[config.mk]
export PLATFORM = ihp-sg13g2
export DESIGN_NAME = sigma_bus_arbiter
export DESIGN_NICKNAME = d
export VERILOG_FILES = /design/src/rtl/sigma_arb_pkg.sv /design/src/rtl/sigma_arb_id_fifo.sv /design/src/rtl/sigma_bus_arbiter.sv
export SDC_FILE = /design/constraint.sdc
export NUM_CORES = 1
export LEC_CHECK = 0
export ABC_AREA = 1
export ABC_CLOCK_PERIOD_IN_PS = 2800
export BUFFER_PORTS_ARGS = -buffer_cell sg13g2_buf_2
export CAP_MARGIN = 20
export CORE_ASPECT_RATIO = 1.25
export CORE_MARGIN = 20
export CORE_UTILIZATION = 39
export DETAILED_ROUTE_END_ITERATION = 8
export PLACE_DENSITY = 0.9
export SYNTH_ARGS = -nofsm -noshare
export SYNTH_HDL_FRONTEND = slang
export SYNTH_SLANG_ARGS = --single-unit
[constraint.sdc]
create_clock -name clk_i -period 2.8 [get_ports clk_i]
set_input_delay 0.56 -clock clk_i [delete_from_list [all_inputs] [get_ports clk_i]]
set_output_delay 0.56 -clock clk_i [all_outputs]
set_load 0.05 [all_outputs]
[src/rtl/sigma_arb_pkg.sv]
`default_nettype none
// ============================================================================
// Module   : sigma_arb_pkg
// Brief    : Shared types and constants for the two-master sigma bus arbiter.
// Revision : 1.0 - initial release
// ============================================================================
package sigma_arb_pkg;

    localparam int NUM_MASTERS    = 2;
    localparam int c_xif_addr_w   = 32;
    localparam int c_xif_data_w   = 32;

    // Master identifier: 0 = CPU data port, 1 = UART debug master
    typedef logic mid_t;

    // Request fields carried alongside req; sized for the default bus widths
    typedef struct packed {
        logic                        we;
        logic [c_xif_addr_w-1:0]     addr;
        logic [c_xif_data_w/8-1:0]   be;
        logic [c_xif_data_w-1:0]     wdata;
    } xif_req_t;

endpackage
`default_nettype wire

[src/rtl/sigma_arb_id_fifo.sv]
`default_nettype none
// ============================================================================
// Module   : sigma_arb_id_fifo
// Brief    : Ordered FIFO of master IDs for reads awaiting a slave response.
// Revision : 1.0 - initial release
// ============================================================================
module sigma_arb_id_fifo
    import sigma_arb_pkg::*;
#(
    parameter int DEPTH = 4
) (
    input  logic                     clk,
    input  logic                     rst_n,
    input  logic                     i_push,
    input  mid_t                     i_din,
    input  logic                     i_pop,
    output mid_t                     o_dout,
    output logic                     o_full,
    output logic                     o_empty,
    output logic [$clog2(DEPTH):0]   o_count
);

    localparam int                 c_ptr_w    = $clog2(DEPTH);
    localparam logic [c_ptr_w-1:0] c_ptr_one  = c_ptr_w'(1);
    localparam logic [c_ptr_w:0]   c_cnt_one  = (c_ptr_w + 1)'(1);
    localparam logic [c_ptr_w:0]   c_cnt_full = (c_ptr_w + 1)'(DEPTH);

    mid_t               r_mem [DEPTH];
    logic [c_ptr_w-1:0] r_wr_ptr;
    logic [c_ptr_w-1:0] r_rd_ptr;
    logic [c_ptr_w:0]   r_count;
    logic               w_push;
    logic               w_pop;

    assign o_full  = (r_count == c_cnt_full);
    assign o_empty = (r_count == '0);
    assign o_count = r_count;
    assign o_dout  = r_mem[r_rd_ptr];

    // Guards make the FIFO safe even if a caller ignores full/empty
    assign w_push = i_push & ~o_full;
    assign w_pop  = i_pop  & ~o_empty;

    always_ff @(posedge clk) begin
        if (w_push) begin
            r_mem[r_wr_ptr] <= i_din;
        end
    end

    always_ff @(posedge clk or negedge rst_n) begin
        if (!rst_n) begin
            r_wr_ptr <= '0;
            r_rd_ptr <= '0;
            r_count  <= '0;
        end else begin
            if (w_push) begin
                r_wr_ptr <= r_wr_ptr + c_ptr_one;
            end
            if (w_pop) begin
                r_rd_ptr <= r_rd_ptr + c_ptr_one;
            end
            case ({w_push, w_pop})
                2'b10:   r_count <= r_count + c_cnt_one;
                2'b01:   r_count <= r_count - c_cnt_one;
                default: r_count <= r_count;
            endcase
        end
    end

endmodule
`default_nettype wire

[src/rtl/sigma_bus_arbiter.sv]
`default_nettype none
// ============================================================================
// Module   : sigma_bus_arbiter
// Brief    : Round-robin two-master arbiter for one sigma xif slave port.
// Revision : 1.0 - initial release
// ============================================================================
module sigma_bus_arbiter
    import sigma_arb_pkg::*;
#(
    parameter int ADDR_W  = c_xif_addr_w,
    parameter int DATA_W  = c_xif_data_w,
    parameter int MAX_OUT = 4
) (
    input  logic                clk_i,
    input  logic                arst_n_i,
    input  logic                m0_req_i,
    input  logic                m0_we_i,
    input  logic [ADDR_W-1:0]   m0_addr_i,
    input  logic [DATA_W/8-1:0] m0_be_i,
    input  logic [DATA_W-1:0]   m0_wdata_i,
    output logic                m0_ack_o,
    output logic                m0_resp_o,
    output logic [DATA_W-1:0]   m0_rdata_o,
    input  logic                m1_req_i,
    input  logic                m1_we_i,
    input  logic [ADDR_W-1:0]   m1_addr_i,
    input  logic [DATA_W/8-1:0] m1_be_i,
    input  logic [DATA_W-1:0]   m1_wdata_i,
    output logic                m1_ack_o,
    output logic                m1_resp_o,
    output logic [DATA_W-1:0]   m1_rdata_o,
    output logic                s_req_o,
    output logic                s_we_o,
    output logic [ADDR_W-1:0]   s_addr_o,
    output logic [DATA_W/8-1:0] s_be_o,
    output logic [DATA_W-1:0]   s_wdata_o,
    input  logic                s_ack_i,
    input  logic                s_resp_i,
    input  logic [DATA_W-1:0]   s_rdata_i,
    output logic                err_o
);

    localparam int c_cnt_w = $clog2(MAX_OUT) + 1;

    xif_req_t                 w_m_req [NUM_MASTERS];
    logic [NUM_MASTERS-1:0]   w_req;
    xif_req_t                 w_s_fields;
    logic                     w_gnt_valid;
    mid_t                     w_gnt_id;
    logic                     w_mask;
    logic                     w_s_req;
    logic                     w_accept;
    logic                     w_pop;
    logic                     w_spurious;
    mid_t                     w_head_id;
    logic                     w_fifo_full;
    logic                     w_fifo_empty;
    logic [c_cnt_w-1:0]       w_fifo_count;

    mid_t                     r_rr_ptr;
    logic                     r_lock;
    mid_t                     r_lock_id;
    logic                     r_err;

    assign w_m_req[0] = '{we: m0_we_i, addr: m0_addr_i, be: m0_be_i, wdata: m0_wdata_i};
    assign w_m_req[1] = '{we: m1_we_i, addr: m1_addr_i, be: m1_be_i, wdata: m1_wdata_i};
    assign w_req      = {m1_req_i, m0_req_i};

    // A stalled request owns the bus until the slave takes it
    always_comb begin
        w_gnt_valid = 1'b0;
        w_gnt_id    = r_rr_ptr;
        if (r_lock) begin
            w_gnt_valid = 1'b1;
            w_gnt_id    = r_lock_id;
        end else if (w_req[r_rr_ptr]) begin
            w_gnt_valid = 1'b1;
            w_gnt_id    = r_rr_ptr;
        end else if (w_req[~r_rr_ptr]) begin
            w_gnt_valid = 1'b1;
            w_gnt_id    = ~r_rr_ptr;
        end
        if (!arst_n_i) begin
            w_gnt_valid = 1'b0;
        end
    end

    // Reads wait while every response slot is taken; the registered count
    // means a same-cycle pop does not free a slot until the next cycle
    assign w_mask     = w_gnt_valid & ~w_m_req[w_gnt_id].we & w_fifo_full;
    assign w_s_req    = w_gnt_valid & ~w_mask;
    assign w_accept   = w_s_req & s_ack_i;
    assign w_s_fields = w_s_req ? w_m_req[w_gnt_id] : '0;

    assign s_req_o   = w_s_req;
    assign s_we_o    = w_s_fields.we;
    assign s_addr_o  = w_s_fields.addr;
    assign s_be_o    = w_s_fields.be;
    assign s_wdata_o = w_s_fields.wdata;

    assign m0_ack_o  = w_accept & (w_gnt_id == 1'b0);
    assign m1_ack_o  = w_accept & (w_gnt_id == 1'b1);

    assign w_pop      = s_resp_i & ~w_fifo_empty;
    assign w_spurious = s_resp_i & (w_fifo_count == '0);

    assign m0_resp_o  = w_pop & (w_head_id == 1'b0);
    assign m1_resp_o  = w_pop & (w_head_id == 1'b1);
    assign m0_rdata_o = m0_resp_o ? s_rdata_i : '0;
    assign m1_rdata_o = m1_resp_o ? s_rdata_i : '0;
    assign err_o      = r_err;

    sigma_arb_id_fifo #(
        .DEPTH   (MAX_OUT)
    ) u_id_fifo (
        .clk     (clk_i),
        .rst_n   (arst_n_i),
        .i_push  (w_accept & ~w_m_req[w_gnt_id].we),
        .i_din   (w_gnt_id),
        .i_pop   (w_pop),
        .o_dout  (w_head_id),
        .o_full  (w_fifo_full),
        .o_empty (w_fifo_empty),
        .o_count (w_fifo_count)
    );

    always_ff @(posedge clk_i or negedge arst_n_i) begin
        if (!arst_n_i) begin
            r_rr_ptr  <= 1'b0;
            r_lock    <= 1'b0;
            r_lock_id <= 1'b0;
            r_err     <= 1'b0;
        end else begin
            r_lock <= w_s_req & ~s_ack_i;
            if (w_s_req & ~s_ack_i) begin
                r_lock_id <= w_gnt_id;
            end
            if (w_accept) begin
                r_rr_ptr <= ~w_gnt_id;
            end
            if (w_spurious) begin
                r_err <= 1'b1;
            end
        end
    end

endmodule
`default_nettype wire

### Word level (Yosys, flattened, before mapping)

Memory sizes are Yosys's and may differ from the RTL's.
Index checks and enable logic that the tools add are counted.

* output and inout port bits: 139
* flip-flop bits (word level): 11
* input bits: 176
* memory bits (writable): 4
* memories: 1
* word-level logic and storage cells: 63

* equal/unequal tests: 3
* bitwise logic cells: 23
* mux-type cells: 20
* order comparisons: 3
* $add $sub $neg: 4
* reductions and logical operators: 2

Memory list
* u_id_fifo.r_mem: depth 4, width 1, read ports 1, clocked after memory_dff 0, write ports 1, line sigma_arb_id_fifo.sv:28 `mid_t r_mem [DEPTH];`

Operators by type and width (count)
* 2-to-1 mux 69 bit: 4
* 2-to-1 mux 32 bit: 2
* AND 1 bit: 14
* 2-to-1 mux 1 bit: 13
* inverter 1 bit: 8
* one-hot mux 3 bit (2 select lines): 1
* adder 2 x 1 -> 2 bit, second input constant: 2
* less-than comparator 1 x 2 -> 1 bit, second input constant: 2
* adder 3 x 1 -> 3 bit, second input constant: 1
* equality test 3 bit, second input constant: 1
* logical NOT 3 bit: 1
* subtractor 3 x 1 -> 3 bit, second input constant: 1
* equality test 2 x 1 -> 1 bit, second input constant: 1
* equality test 2 bit, second input constant: 1
* greater-or-equal comparator 2 bit, second input constant: 1
* inverter 1 -> 2 bit: 1
* nonzero test 2 bit: 1

### Logic depth before layout (Yosys ltp)

Gate-level depths: netlist (run 1).

* depth after elaboration: 20
* depth in mapped cells: 14
* mapped depth without buffers: 12

### Hierarchy

From an unflattened synthesis (run 1), not the netlist that was laid out.

* cell total of the unflattened synthesis: 447
* area, all modules: 4156.8 um2

Modules (own cells, without submodules)
* sigma_bus_arbiter: area an instance 3117.1 um2, instances 1, cells an instance 378, sequential area each 196.0 um2
* sigma_arb_id_fifo: area an instance 1039.6 um2, instances 1, cells an instance 69, sequential area each 538.9 um2

### Worst setup path before layout (run 1)

Ideal clock, no wire load.

* kind: input to output
* start: in m0_req_i
* end: out m1_ack_o
* cell stages on the path: 13
* setup slack: 0.497 ns
* arrival time: 1.743 ns
* data required time: 2.240 ns
* buffers on the path: 2
* cell sequence: inv_2 -> nor2_2 -> nand2_1 -> nand3_1 -> buf_2 -> nand2_1 -> nand2_2 -> nand2_1 -> nand2_1 -> buf_1 -> inv_1 -> nand2_1 -> nor2_1

* word-level cells in the longest chain between the ends: 16
* elaborated cells between the ends (all ways): 22
* classes of those cells: 14 x mux; 8 x bitwise

RTL lines
* from (decl): line sigma_bus_arbiter.sv:16 `input logic m0_req_i,`
* 2-to-1 mux 1 bit (not written as such) (2 in series): line sigma_bus_arbiter.sv:79 `end else if (w_req[~r_rr_ptr]) begin`
* 2-to-1 mux 1 bit: line sigma_bus_arbiter.sv:79
* 2-to-1 mux 1 bit: line sigma_bus_arbiter.sv:76 `end else if (w_req[r_rr_ptr]) begin`
* 2-to-1 mux 1 bit: line sigma_bus_arbiter.sv:73 `if (r_lock) begin`
* inverter 1 -> 2 bit (not written as such): line sigma_bus_arbiter.sv:90 `assign w_mask = w_gnt_valid & ~w_m_req[w_gnt_id].we & w_fifo_full;`
* 2-to-1 mux 69 bit (not written as such) (3 in series): line sigma_bus_arbiter.sv:90
* inverter 1 bit: line sigma_bus_arbiter.sv:90
* AND 1 bit (2 in series): line sigma_bus_arbiter.sv:90
* inverter 1 bit: line sigma_bus_arbiter.sv:91 `assign w_s_req = w_gnt_valid & ~w_mask;`
* AND 1 bit (*): line sigma_bus_arbiter.sv:91
* net s_req_o: line sigma_bus_arbiter.sv:32 `output logic s_req_o,`
* AND 1 bit (*): line sigma_bus_arbiter.sv:92 `assign w_accept = w_s_req & s_ack_i;`
* AND 1 bit (*): line sigma_bus_arbiter.sv:102 `assign m1_ack_o = w_accept & (w_gnt_id == 1'b1);`
* to (decl): line sigma_bus_arbiter.sv:29 `output logic m1_ack_o,`

The timed path passes the listed nets; every way through them passes the cells marked *. The select of a mux whose other input is x is not followed.

### Worst setup path in the final report (run 1)

* start: in m0_req_i
* end: out s_wdata_o[18]

* word-level cells in the longest chain between the ends: 15
* elaborated cells between the ends (all ways): 21
* classes of those cells: 15 x mux; 6 x bitwise

RTL lines
* 2-to-1 mux 1 bit (not written as such) (2 in series): line sigma_bus_arbiter.sv:79
* 2-to-1 mux 1 bit: line sigma_bus_arbiter.sv:79
* 2-to-1 mux 1 bit: line sigma_bus_arbiter.sv:76
* 2-to-1 mux 1 bit: line sigma_bus_arbiter.sv:73
* inverter 1 -> 2 bit (not written as such): line sigma_bus_arbiter.sv:90, sigma_bus_arbiter.sv:93
* 2-to-1 mux 69 bit (not written as such) (3 in series): line sigma_bus_arbiter.sv:90, sigma_bus_arbiter.sv:93
* inverter 1 bit: line sigma_bus_arbiter.sv:90
* AND 1 bit (2 in series): line sigma_bus_arbiter.sv:90
* inverter 1 bit: line sigma_bus_arbiter.sv:91
* AND 1 bit: line sigma_bus_arbiter.sv:91
* 2-to-1 mux 69 bit (*): line sigma_bus_arbiter.sv:93 `assign w_s_fields = w_s_req ? w_m_req[w_gnt_id] : '0;`
* to (decl): line sigma_bus_arbiter.sv:36 `output logic [DATA_W-1:0] s_wdata_o,`

Mark *: on every way between the ends. The rest lies on a longest branch, timed or not. The select of a mux whose other input is x is not followed.

==> results of run 1 <==
## metrics by stage
stage	setup slack [ns]	utilization, %
2_1_floorplan	0.497	-
3_3_place_gp	0.499	73.0
3_5_place_dp	0.438	73.0
4_1_cts	0.434	73.8
5_1_grt	0.291	73.8
6_report	0.388	73.8
## report_power, final
part,internal (mW),switching (mW),total (mW)
Clock,0.0664,0.0493,0.116
Combinational,0.492,1.29,1.78
Sequential,0.420,0.0447,0.465
## state kept, by name (all words and copies together), names as in the netlist
name	cells
u_id_fifo.o_count	3
u_id_fifo.r_mem	4
u_id_fifo.r_wr_ptr	2
r_rr_ptr	1
r_lock	1
err_o	1
u_id_fifo.r_rd_ptr	2
r_lock_id	1
## cells in the mapped netlist, drive strengths merged
cell type  count  area share [%]
buf           30             5.7
inv           51             7.1
nor2b          3            0.88
nand2        162              30
nand4          1            0.28
nand3          5             1.2
a21oi         73              17
nand2b         3            0.69
dfrbpq        15              19
o21ai          8             1.9
tiehi          1            0.19
xor2           1            0.37
nor2          75              14
xnor2          5             1.9
## per-layer routing
layer | vias to the layer above | global-route usage (%) | wire length, um
Metal1 | 2005 | - | -
Metal2 | 1762 | 28.4 | 8060
Metal3 | 139 | 27.9 | 12200
Metal4 | 0 | 0.689 | 915
Metal5 | - | 0 | 0
## worst paths after layout
kind | slack, ns | endpoint | depth (start not counted)
worst max-delay path | 0.39 | s_wdata_o[18] | 12
worst min-delay path | 0.29 | err_o$_DFFE_PN0P_ | 1
worst max register to register | 1.40 | u_id_fifo.r_mem[2]$_DFFE_PP_ | 10
worst min register to register | 0.29 | err_o$_DFFE_PN0P_ | 1
max in group asynchronous | 1.94 | u_id_fifo.o_count[2]$_DFFE_PN0P_ | 2
min in group asynchronous | 0.58 | u_id_fifo.o_count[0]$_DFFE_PN0P_ | 1
## layout make-up
class | instances | area share [%]
clock buffers | 5 | 1.04
clock inverters | 1 | 0.0780
inverters | 51 | 4.01
multi-input cells | 336 | 38.3
flip-flops and latches | 15 | 10.5
tie cells | 4 | 0.416
repair buffers | 359 | 45.6
## logic make-up after synthesis
| logic type | after synthesis | share of synthesized area, % |
|---|---|---|
| buffers and inverters | 81 | 12.8 |
| other | 1 | 0.185 |
| XOR/XNOR | 6 | 2.22 |
| flip-flops | 15 | 18.8 |
| AND/OR/NAND/NOR | 249 | 47.3 |
| AO/OA/AOI/OAI | 81 | 18.8 |
==> run metrics, run 1 <==
final WL=approximately 21,000 um; Hold Crit Start=err_o$_DFFE_PN0P_; CTS Buf Count=5; Fin Setup TNS=0 ns; Max Cap Violations=0; Leak Pwr=approximately 210 nW; Final Cell Area=between 6000 and 7000 um^2; die area=19,700 um^2; Hold Buf Count CTS=0; worst reg2reg path startpoint=r_lock$_DFF_PN0_; CP Data Required Time=~2.2 ns; synthesized area per cell=roughly 9.0 um^2; DRT iter0 DRCs=between 200 and 300; Post-DRT Antenna Nets=0; VDD IR max=roughly 0.0041 V; total power=2.36 mW; worst hold slack=around 0.29 ns; synth unique cells=19; Non-Filler Instances=between 700 and 800; # diodes=0; tap cell count=0; sequential area share after synthesis=18.8%; crit start category=input port; overall global routing resource usage=between 10% and 20%; pwr dens=339 nW/um^2; Reg clk slew, reported paths=0.03 ns; worst min path class=reg2reg; Placed Cells incl. Taps=approximately 770; Worst Clk Skew=roughly 0.0041 ns; area grow syn2layout=78.0%; Worst Path Arrival=about 1.9 ns; outcome=finished, final reports clean; Top Ports=between 300 and 400; CP cell instances=buf_2, inv_2, nor2_2, nand2_1, nand3_1, buf_1, inv_1, buf_2, buf_1, nand2_1, a21oi_1, buf_2; setup violators final=0; DP HPWL=slightly below 20,000 um; WP buf/inv=7; CP most frequent cell=buf_2; CTS H-Tree Depth=2; Routed wire per std cell=around 28 um; area of the multi-input gates=approximately 2700 um^2; PortBufs=314; CTS tree=built; commonest non-fill, non-tap cell in the layout=buf_2; RSZ-0062 raised after global routing=no; Final Slew Violations=0; Filler cells=approximately 490; root buffer cell=buf_4; largest net degree at the start of global routing=9; Post-CTS Setup Bufs=0; TritonRoute pass-1 iters=4; initial core utilization=between 40% and 50%; slowest CP cell=buf_2; Placer Congestion=around 0.77; CTS Buffer Depth=2; Nets=approximately 950; Mapped Area=slightly below 4000 um^2; first-pass GRT wire length=~30,000 um; Critical Path End Type=output pin; clock sinks=15; Max Freq=between 400 and 500 MHz; critical path peak fanout=8; final hold violation count=0; share of cells above drive strength 1=a little over two fifths; Site Rows=28; Setup CP Type=in2out; chip height=roughly 150 um; synthesized flop and latch total=15; vias=between 3k and 4k; slowest stage delay, CP=between 0.15 and 0.2 ns; antenna violations before repair=0; vias in the first global route=~3.8k; period utilization=a little under nine tenths; family with the most delay on the worst path=buffers and inverters; grt ovf=0; relative slew slack=a little over four fifths; core area=about 9400 um^2; post-DR vias/cell=between 5 and 6; number of remaining DRC errors=0; most frequent cells in the layout=buf_2, nand2_1, a21oi_1, nor2_1, inv_1; pins over their fanout limit=0; die width=130 um; Clock Latency Late Sink=0.18 ns; Warnings, synthesis=1; PostCTS Resize Cnt=0; Critical path origin=m0_req_i; Reg area=735 um^2; placed cell area=just under 7000 um^2; measured slew at the worst slew-check pin=0.377 ns; synthesized instance count=roughly 430; post-layout minimum cycle time=approximately 2.4 ns
Note: power is estimated with default switching activity, not from simulation.
==> inputs of run 2 (changes only) <==
Settings changed: ABC_AREA 1 to default.
==> run 2 against run 1 <==
  * Count of clock-buffer cells in the layout unchanged
  * Cell area shrank 0.39%
  * Largest power group unchanged
  * Clock skew hardly changed
  * Fmax is 0.30% lower
  * Register-to-register slack lost 0.03 ns
  * Clock power about the same
  * Largest cell class unchanged
  * Setup slack lost 0.0072 ns
  * Via count down 4.5%
  * Area after synthesis is 0.14% lower
==> run metrics, run 2 <==
outcome=finished, final reports clean (unchanged); post-DR vias/cell=5.19 (was 5.07); VDD IR max=0.00414 V (was 0.00415 V); die area=19,700 um^2 (about the same); setup violators final=0 (unchanged); area leader, netlist=nand2_1 (unchanged); top-count cell post-synth=nand2_1 (unchanged); TritonRoute pass-1 iters=4 (unchanged); root buffer cell=buf_4 (unchanged); synthesized flop and latch total=15 (unchanged); final core occ=73.5% (was 73.8%); DR WL Metal3=10,900 um (was 12,200 um); PortBufs=314 (unchanged); Largest Register=u_id_fifo.r_mem (unchanged); sequential area share after synthesis=18.8% (about the same); Post-CTS Setup Bufs=0 (unchanged); pins over their fanout limit=0 (unchanged); RSZ-0062 raised after global routing=no (unchanged); CTS Buf Count=5 (unchanged); Max Freq=413 MHz (was 415 MHz); Reg clk slew, reported paths=0.04 ns (was 0.03 ns); Synth top cells by count=nand2_1, a21oi_1, and2_1 (was nand2_1, a21oi_1, nor2_1); Placed Cells incl. Taps=713 (was 765); Worst Clk Skew=0.00407 ns (about the same); Hold Crit Start=err_o$_DFFE_PN0P_ (unchanged); tap cell count=0 (unchanged); core area=9450 um^2 (unchanged); Warnings, synthesis=1 (unchanged); Final Slew Violations=0 (unchanged); post-layout minimum cycle time=2.42 ns (was 2.41 ns); vias=3,730 (was 3,906); Fin Setup TNS=0 ns (unchanged); Mapped Area=3910 um^2 (was 3920 um^2); Worst Path Arrival=1.86 ns (was 1.85 ns); CTS H-Tree Depth=2 (unchanged); reg2reg setup slack=1.37 ns (was 1.40 ns); synth unique cells=28 (was 19); synthesized area per cell=10.2 um^2 (was 9.05 um^2); CP Data Required Time=2.24 ns (about the same); Hold Buf Count CTS=0 (unchanged); Leak Pwr=208 nW (was 207 nW); grt ovf=0 (unchanged); Hold Path End=err_o$_DFFE_PN0P_ (unchanged); relative slew slack=87.5% (was 84.9%); crit start category=input port (unchanged); Top Ports=315 (unchanged); # diodes=0 (unchanged); clock sinks=15 (unchanged); Final Cell Area=6950 um^2 (was 6970 um^2); Metal4 wire length=915 um (unchanged); Non-Filler Instances=719 (was 771); top_reg_cell synth=dfrbpq_1 (unchanged); vias in the first global route=3,621 (was 3,780); measured slew at the worst slew-check pin=0.315 ns (was 0.377 ns); Setup CP Type=in2out (unchanged); commonest non-fill, non-tap cell in the layout=buf_2 (unchanged); Routed wire per std cell=28.1 um (was 27.5 um); area of the multi-input gates=2900 um^2 (was 2670 um^2); CTS Buffer Depth=2 (unchanged); share of cells above drive strength 1=44.9% (was 42.5%); critical path peak fanout=8 (unchanged); overall global routing resource usage=13.3% (was 14.3%); final WL=20,200 um (was 21,200 um); Reg area=735 um^2 (unchanged); most frequent cells in the layout=buf_2, nand2_1, a21oi_1, and2_1, buf_1 (was buf_2, nand2_1, a21oi_1, nor2_1, inv_1); die width=130 um (about the same); Critical Path End Type=output pin (unchanged); worst reg2reg path startpoint=r_rr_ptr$_DFFE_PN0P_ (was r_lock$_DFF_PN0_); Nets=896 (was 948); CTS tree=built (unchanged); final hold violation count=0 (unchanged); Post-DRT Antenna Nets=0 (unchanged); chip height=152 um (about the same); total power=2.14 mW (was 2.36 mW); Max Cap Violations=0 (unchanged); area grow syn2layout=77.6% (was 78.0%); period utilization=86.4% (was 86.1%); Site Rows=28 (unchanged); initial core utilization=41.4% (was 41.5%); placed cell area=6870 um^2 (was 6900 um^2); largest net degree at the start of global routing=9 (unchanged); pwr dens=308 nW/um^2 (was 339 nW/um^2); Filler cells=498 (was 488); PostCTS Resize Cnt=0 (unchanged); Metal2 WL=8430 um (was 8060 um); RR Endpoint=r_rr_ptr$_DFFE_PN0P_ (was u_id_fifo.r_mem[2]$_DFFE_PP_); DRT iter0 DRCs=276 (was 252); WHS Path Cells=1 (unchanged); first-pass GRT wire length=28,000 um (was 30,000 um); R2R cell count=7 (was 10); DP HPWL=18,300 um (was 19,400 um); Clock Latency Late Sink=0.18 ns (about the same); max reg flops=4 (unchanged); synthesized instance count=384 (was 433); number of remaining DRC errors=0 (unchanged); share of the synthesized area in the top cell type=25.2% (was 29.8%); top cells by area, synth=nand2_1, dfrbpq_1, a21oi_1, and2_1, buf_1 (was nand2_1, dfrbpq_1, a21oi_1, nor2_1, inv_1); Placer Congestion=0.735 (was 0.772); worst min path class=reg2reg (unchanged); antenna violations before repair=0 (unchanged)
[run 2: worst max path at each step]
| stage | start | slack (ns) | to | cells after the start |
|---|---|---|---|---|
| 2_1_floorplan | m0_req_i | 0.56 | s_addr_o[23] | 8 |
| 3_3_place_gp | m0_req_i | 0.43 | s_addr_o[15] | 10 |
| 3_5_place_dp | m0_req_i | 0.40 | s_addr_o[19] | 9 |
| 4_1_cts | m0_req_i | 0.39 | s_addr_o[19] | 9 |
| 5_1_grt | m0_req_i | 0.24 | s_addr_o[19] | 9 |
| 6_report | m0_req_i | 0.38 | s_wdata_o[28] | 9 |
[run 2: cell families (layout without fill, tap and decap cells)]
kind of cell / Yosys count / in the layout / synth area share, %
other cells: 1 / 4 / 0.186
mux: 9 / 9 / 4.68
xor+xnor: 5 / 5 / 1.86
buf+inv: 37 / 369 / 6.86
simple gates: 238 / 238 / 48.9
flops: 15 / 15 / 18.8
compound gates: 79 / 79 / 18.7
[run 2: power by group]
group | switching (mW) | internal, mW | total [mW]
Sequential | 0.0505 | 0.401 | 0.452
Combinational | 1.06 | 0.519 | 1.57
Clock | 0.0504 | 0.0663 | 0.117
Total | 1.16 | 0.986 | 2.14
[run 2: per-layer routing]
metal / track usage, % / vias up / share of wire (%)
Metal1: - / 1907 / -
Metal2: 28.2 / 1676 / 42
Metal3: 24.4 / 147 / 54
Metal4: 0.739 / 0 / 4.5
Metal5: 0 / - / 0
[run 2: through the flow]
step	hold WS, ns	setup WS, ns
2_1_floorplan	0.268	0.557
6_report	0.293	0.381
5_1_grt	0.314	0.237
3_3_place_gp	0.273	0.428
4_1_cts	0.296	0.394
3_5_place_dp	0.287	0.399
[run 2: final cells by class]
type | count | area share (%)
clock buffer | 5 | 1.04
clock inverter | 1 | 0.0783
inverter | 6 | 0.470
multi-input combinational | 331 | 41.8
sequential | 15 | 10.6
tie | 4 | 0.418
timing repair buffer | 357 | 45.7
[run 2: worst max-delay path, stage by stage]
cell,delay (ns)
buf_2,0.06
nor2b_1,0.06
nand2b_1,0.09
a221oi_1,0.28
o21ai_1,0.19
buf_1,0.17
buf_1,0.17
a21oi_1,0.10
buf_2,0.17
==> inputs of run 3 (changes only) <==
Settings changed: ABC_CLOCK_PERIOD_IN_PS 2800 to 3100.
Clock period 2.8 ns to 3.1 ns, I/O delays scaled along.
==> run 3 against run 2 <==
  * Wire length shrank 0.35%
  * Largest power group unchanged
  * Critical endpoint is now s_addr_o[3]
  * First-iteration DRC count down 25%
  * Count of clock-buffer cells in the layout unchanged
  * Utilization is 0.25 points lower
  * Critical path depth is 1 higher
==> run metrics, run 3 (same netlist as run 2, synthesis figures left out) <==
PortBufs=314 (unchanged); vias=3,731 (was 3,730); max reg flops=4 (unchanged); VDD IR max=0.00433 V (was 0.00414 V); most frequent cells in the layout=buf_2, nand2_1, a21oi_1, and2_1, buf_1 (unchanged); Nets=894 (was 896); clock sinks=15 (unchanged); Metal4 usage=0.600% (was 0.739%); Leak Pwr=212 nW (was 208 nW); CP Data Required Time=2.48 ns (was 2.24 ns); CTS H-Tree Depth=2 (unchanged); core area=9450 um^2 (unchanged); Routed wire per std cell=28.1 um (about the same); Clock Latency Late Sink=0.18 ns (about the same); outcome=finished, final reports clean (unchanged); measured slew at the worst slew-check pin=0.328 ns (was 0.315 ns); DP HPWL=18,300 um (about the same); share of cells above drive strength 1=44.8% (was 44.9%); period utilization=between 80% and 90%; PostCTS Resize Cnt=0 (unchanged); reg2reg setup slack=1.66 ns (was 1.37 ns); commonest non-fill, non-tap cell in the layout=buf_2 (unchanged); chip height=152 um (unchanged); RSZ-0062 raised after global routing=no (unchanged); relative slew slack=86.9% (was 87.5%); CTS tree=built (unchanged); final core occ=73.3% (was 73.5%); CTS Buf Count=5 (unchanged); Post-CTS Setup Bufs=0 (unchanged); final WL=20,100 um (was 20,200 um); Site Rows=28 (unchanged); grt Metal3 use=24.1% (was 24.4%); CTS Buffer Depth=2 (unchanged); pins over their fanout limit=0 (unchanged); die width=130 um (unchanged); # diodes=0 (unchanged); critical path peak fanout=8 (unchanged); largest net degree at the start of global routing=9 (unchanged); worst min path class=reg2reg (unchanged); crit start category=input port (unchanged); worst setup margin=0.386 ns (was 0.381 ns); antenna violations before repair=0 (unchanged); setup violators final=0 (unchanged); Post-DRT Antenna Nets=0 (unchanged); Filler cells=486 (was 498); grt ovf=0 (unchanged); Setup CP Type=in2out (unchanged); number of remaining DRC errors=0 (unchanged); vias in the first global route=3,568 (was 3,621); Fin Setup TNS=0 ns (unchanged); overall global routing resource usage=13.0% (was 13.3%); Critical Path End Type=output pin (unchanged); first-pass GRT wire length=27,700 um (was 28,000 um); pre-CTS setup slack=0.438 ns (was 0.399 ns); tap cell count=0 (unchanged); Max Cap Violations=0 (unchanged); Worst Clk Skew=0.000995 ns (was 0.00407 ns); root buffer cell=buf_4 (unchanged); post-layout minimum cycle time=between 2 and 3 ns; Hold Buf Count CTS=0 (unchanged); area grow syn2layout=77.0% (was 77.6%); Final Slew Violations=0 (unchanged); layer carrying the most global-route usage=Metal2 (unchanged); pwr dens=278 nW/um^2 (was 308 nW/um^2); post-DR vias/cell=5.20 (was 5.19); Top Ports=315 (unchanged); Max Freq=~370 MHz; Worst Path Arrival=2.09 ns (was 1.86 ns); initial core utilization=41.4% (unchanged); die area=19,700 um^2 (unchanged); TritonRoute pass-1 iters=4 (unchanged); Largest Register=u_id_fifo.r_mem (unchanged); DRT iter0 DRCs=208 (was 276); Reg clk slew, reported paths=0.03 ns (was 0.04 ns); Metal2 Use GR=27.6% (was 28.2%); Placer Congestion=0.714 (was 0.735); final hold violation count=0 (unchanged)
run 3: changes by cell type in the layout (fill, tap and decap cells not counted), sizes merged:
cell  delta
buf      -2
run 3: cell type report:
type                    count  area, um^2  share of cell area, %
clock buffers               5        72.6                   1.05
clock inverters             1        5.44                 0.0786
inverters                   6        32.7                  0.472
multi-input cells         331        2900                   41.9
flip-flops and latches     15         735                   10.6
tie cells                   4        29.0                  0.419
repair buffers            355        3150                   45.5
run 3: path summary, 6_finish.rpt:
path                                 startpoint                                 to  depth (start not counted)
max in group asynchronous              arst_n_i  u_id_fifo.r_wr_ptr[0]$_DFFE_PN0P_                          2
hold reg to reg               err_o$_DFFE_PN0P_                  err_o$_DFFE_PN0P_                          1
min in group asynchronous              arst_n_i  u_id_fifo.r_rd_ptr[1]$_DFFE_PN0P_                          1
hold / removal                err_o$_DFFE_PN0P_                  err_o$_DFFE_PN0P_                          1
setup reg to reg           r_rr_ptr$_DFFE_PN0P_               r_rr_ptr$_DFFE_PN0P_                          7
setup / recovery                       m0_req_i                        s_addr_o[3]                         10
run 3: power breakdown:
group	switching (mW)	internal [mW]
clock network	0.0427	0.0599
registers	0.0450	0.363
logic	0.954	0.464
run 3: metal layers:
layer / up-vias / routed length (um) / share of wire, %
Metal2: 1695 / 8330 / 41
Metal3: 129 / 11000 / 54
Metal1: 1907 / - / -
Metal4: 0 / 856 / 4.2
Metal5: - / 0 / 0
run 3: stage by stage:
step / hold WS [ns] / cells / total power [mW] / instance area (um^2)
2_1_floorplan: 0.268 / 387 / 1.38 / 3930
3_3_place_gp: 0.273 / 711 / 1.79 / 6850
3_5_place_dp: 0.275 / 711 / 1.82 / 6850
4_1_cts: 0.285 / 717 / 1.93 / 6920
5_1_grt: 0.298 / 717 / 2.02 / 6920
6_report: 0.283 / 717 / 1.93 / 6920
run 3: critical path, cell delays in order:
cell and delay [ns]:
buf_2 0.06, nor2b_1 0.05, nand2b_1 0.09, a221oi_1 0.31, o21ai_1 0.16, buf_1 0.16
buf_1 0.15, buf_1 0.16, a21oi_1 0.14, buf_2 0.19
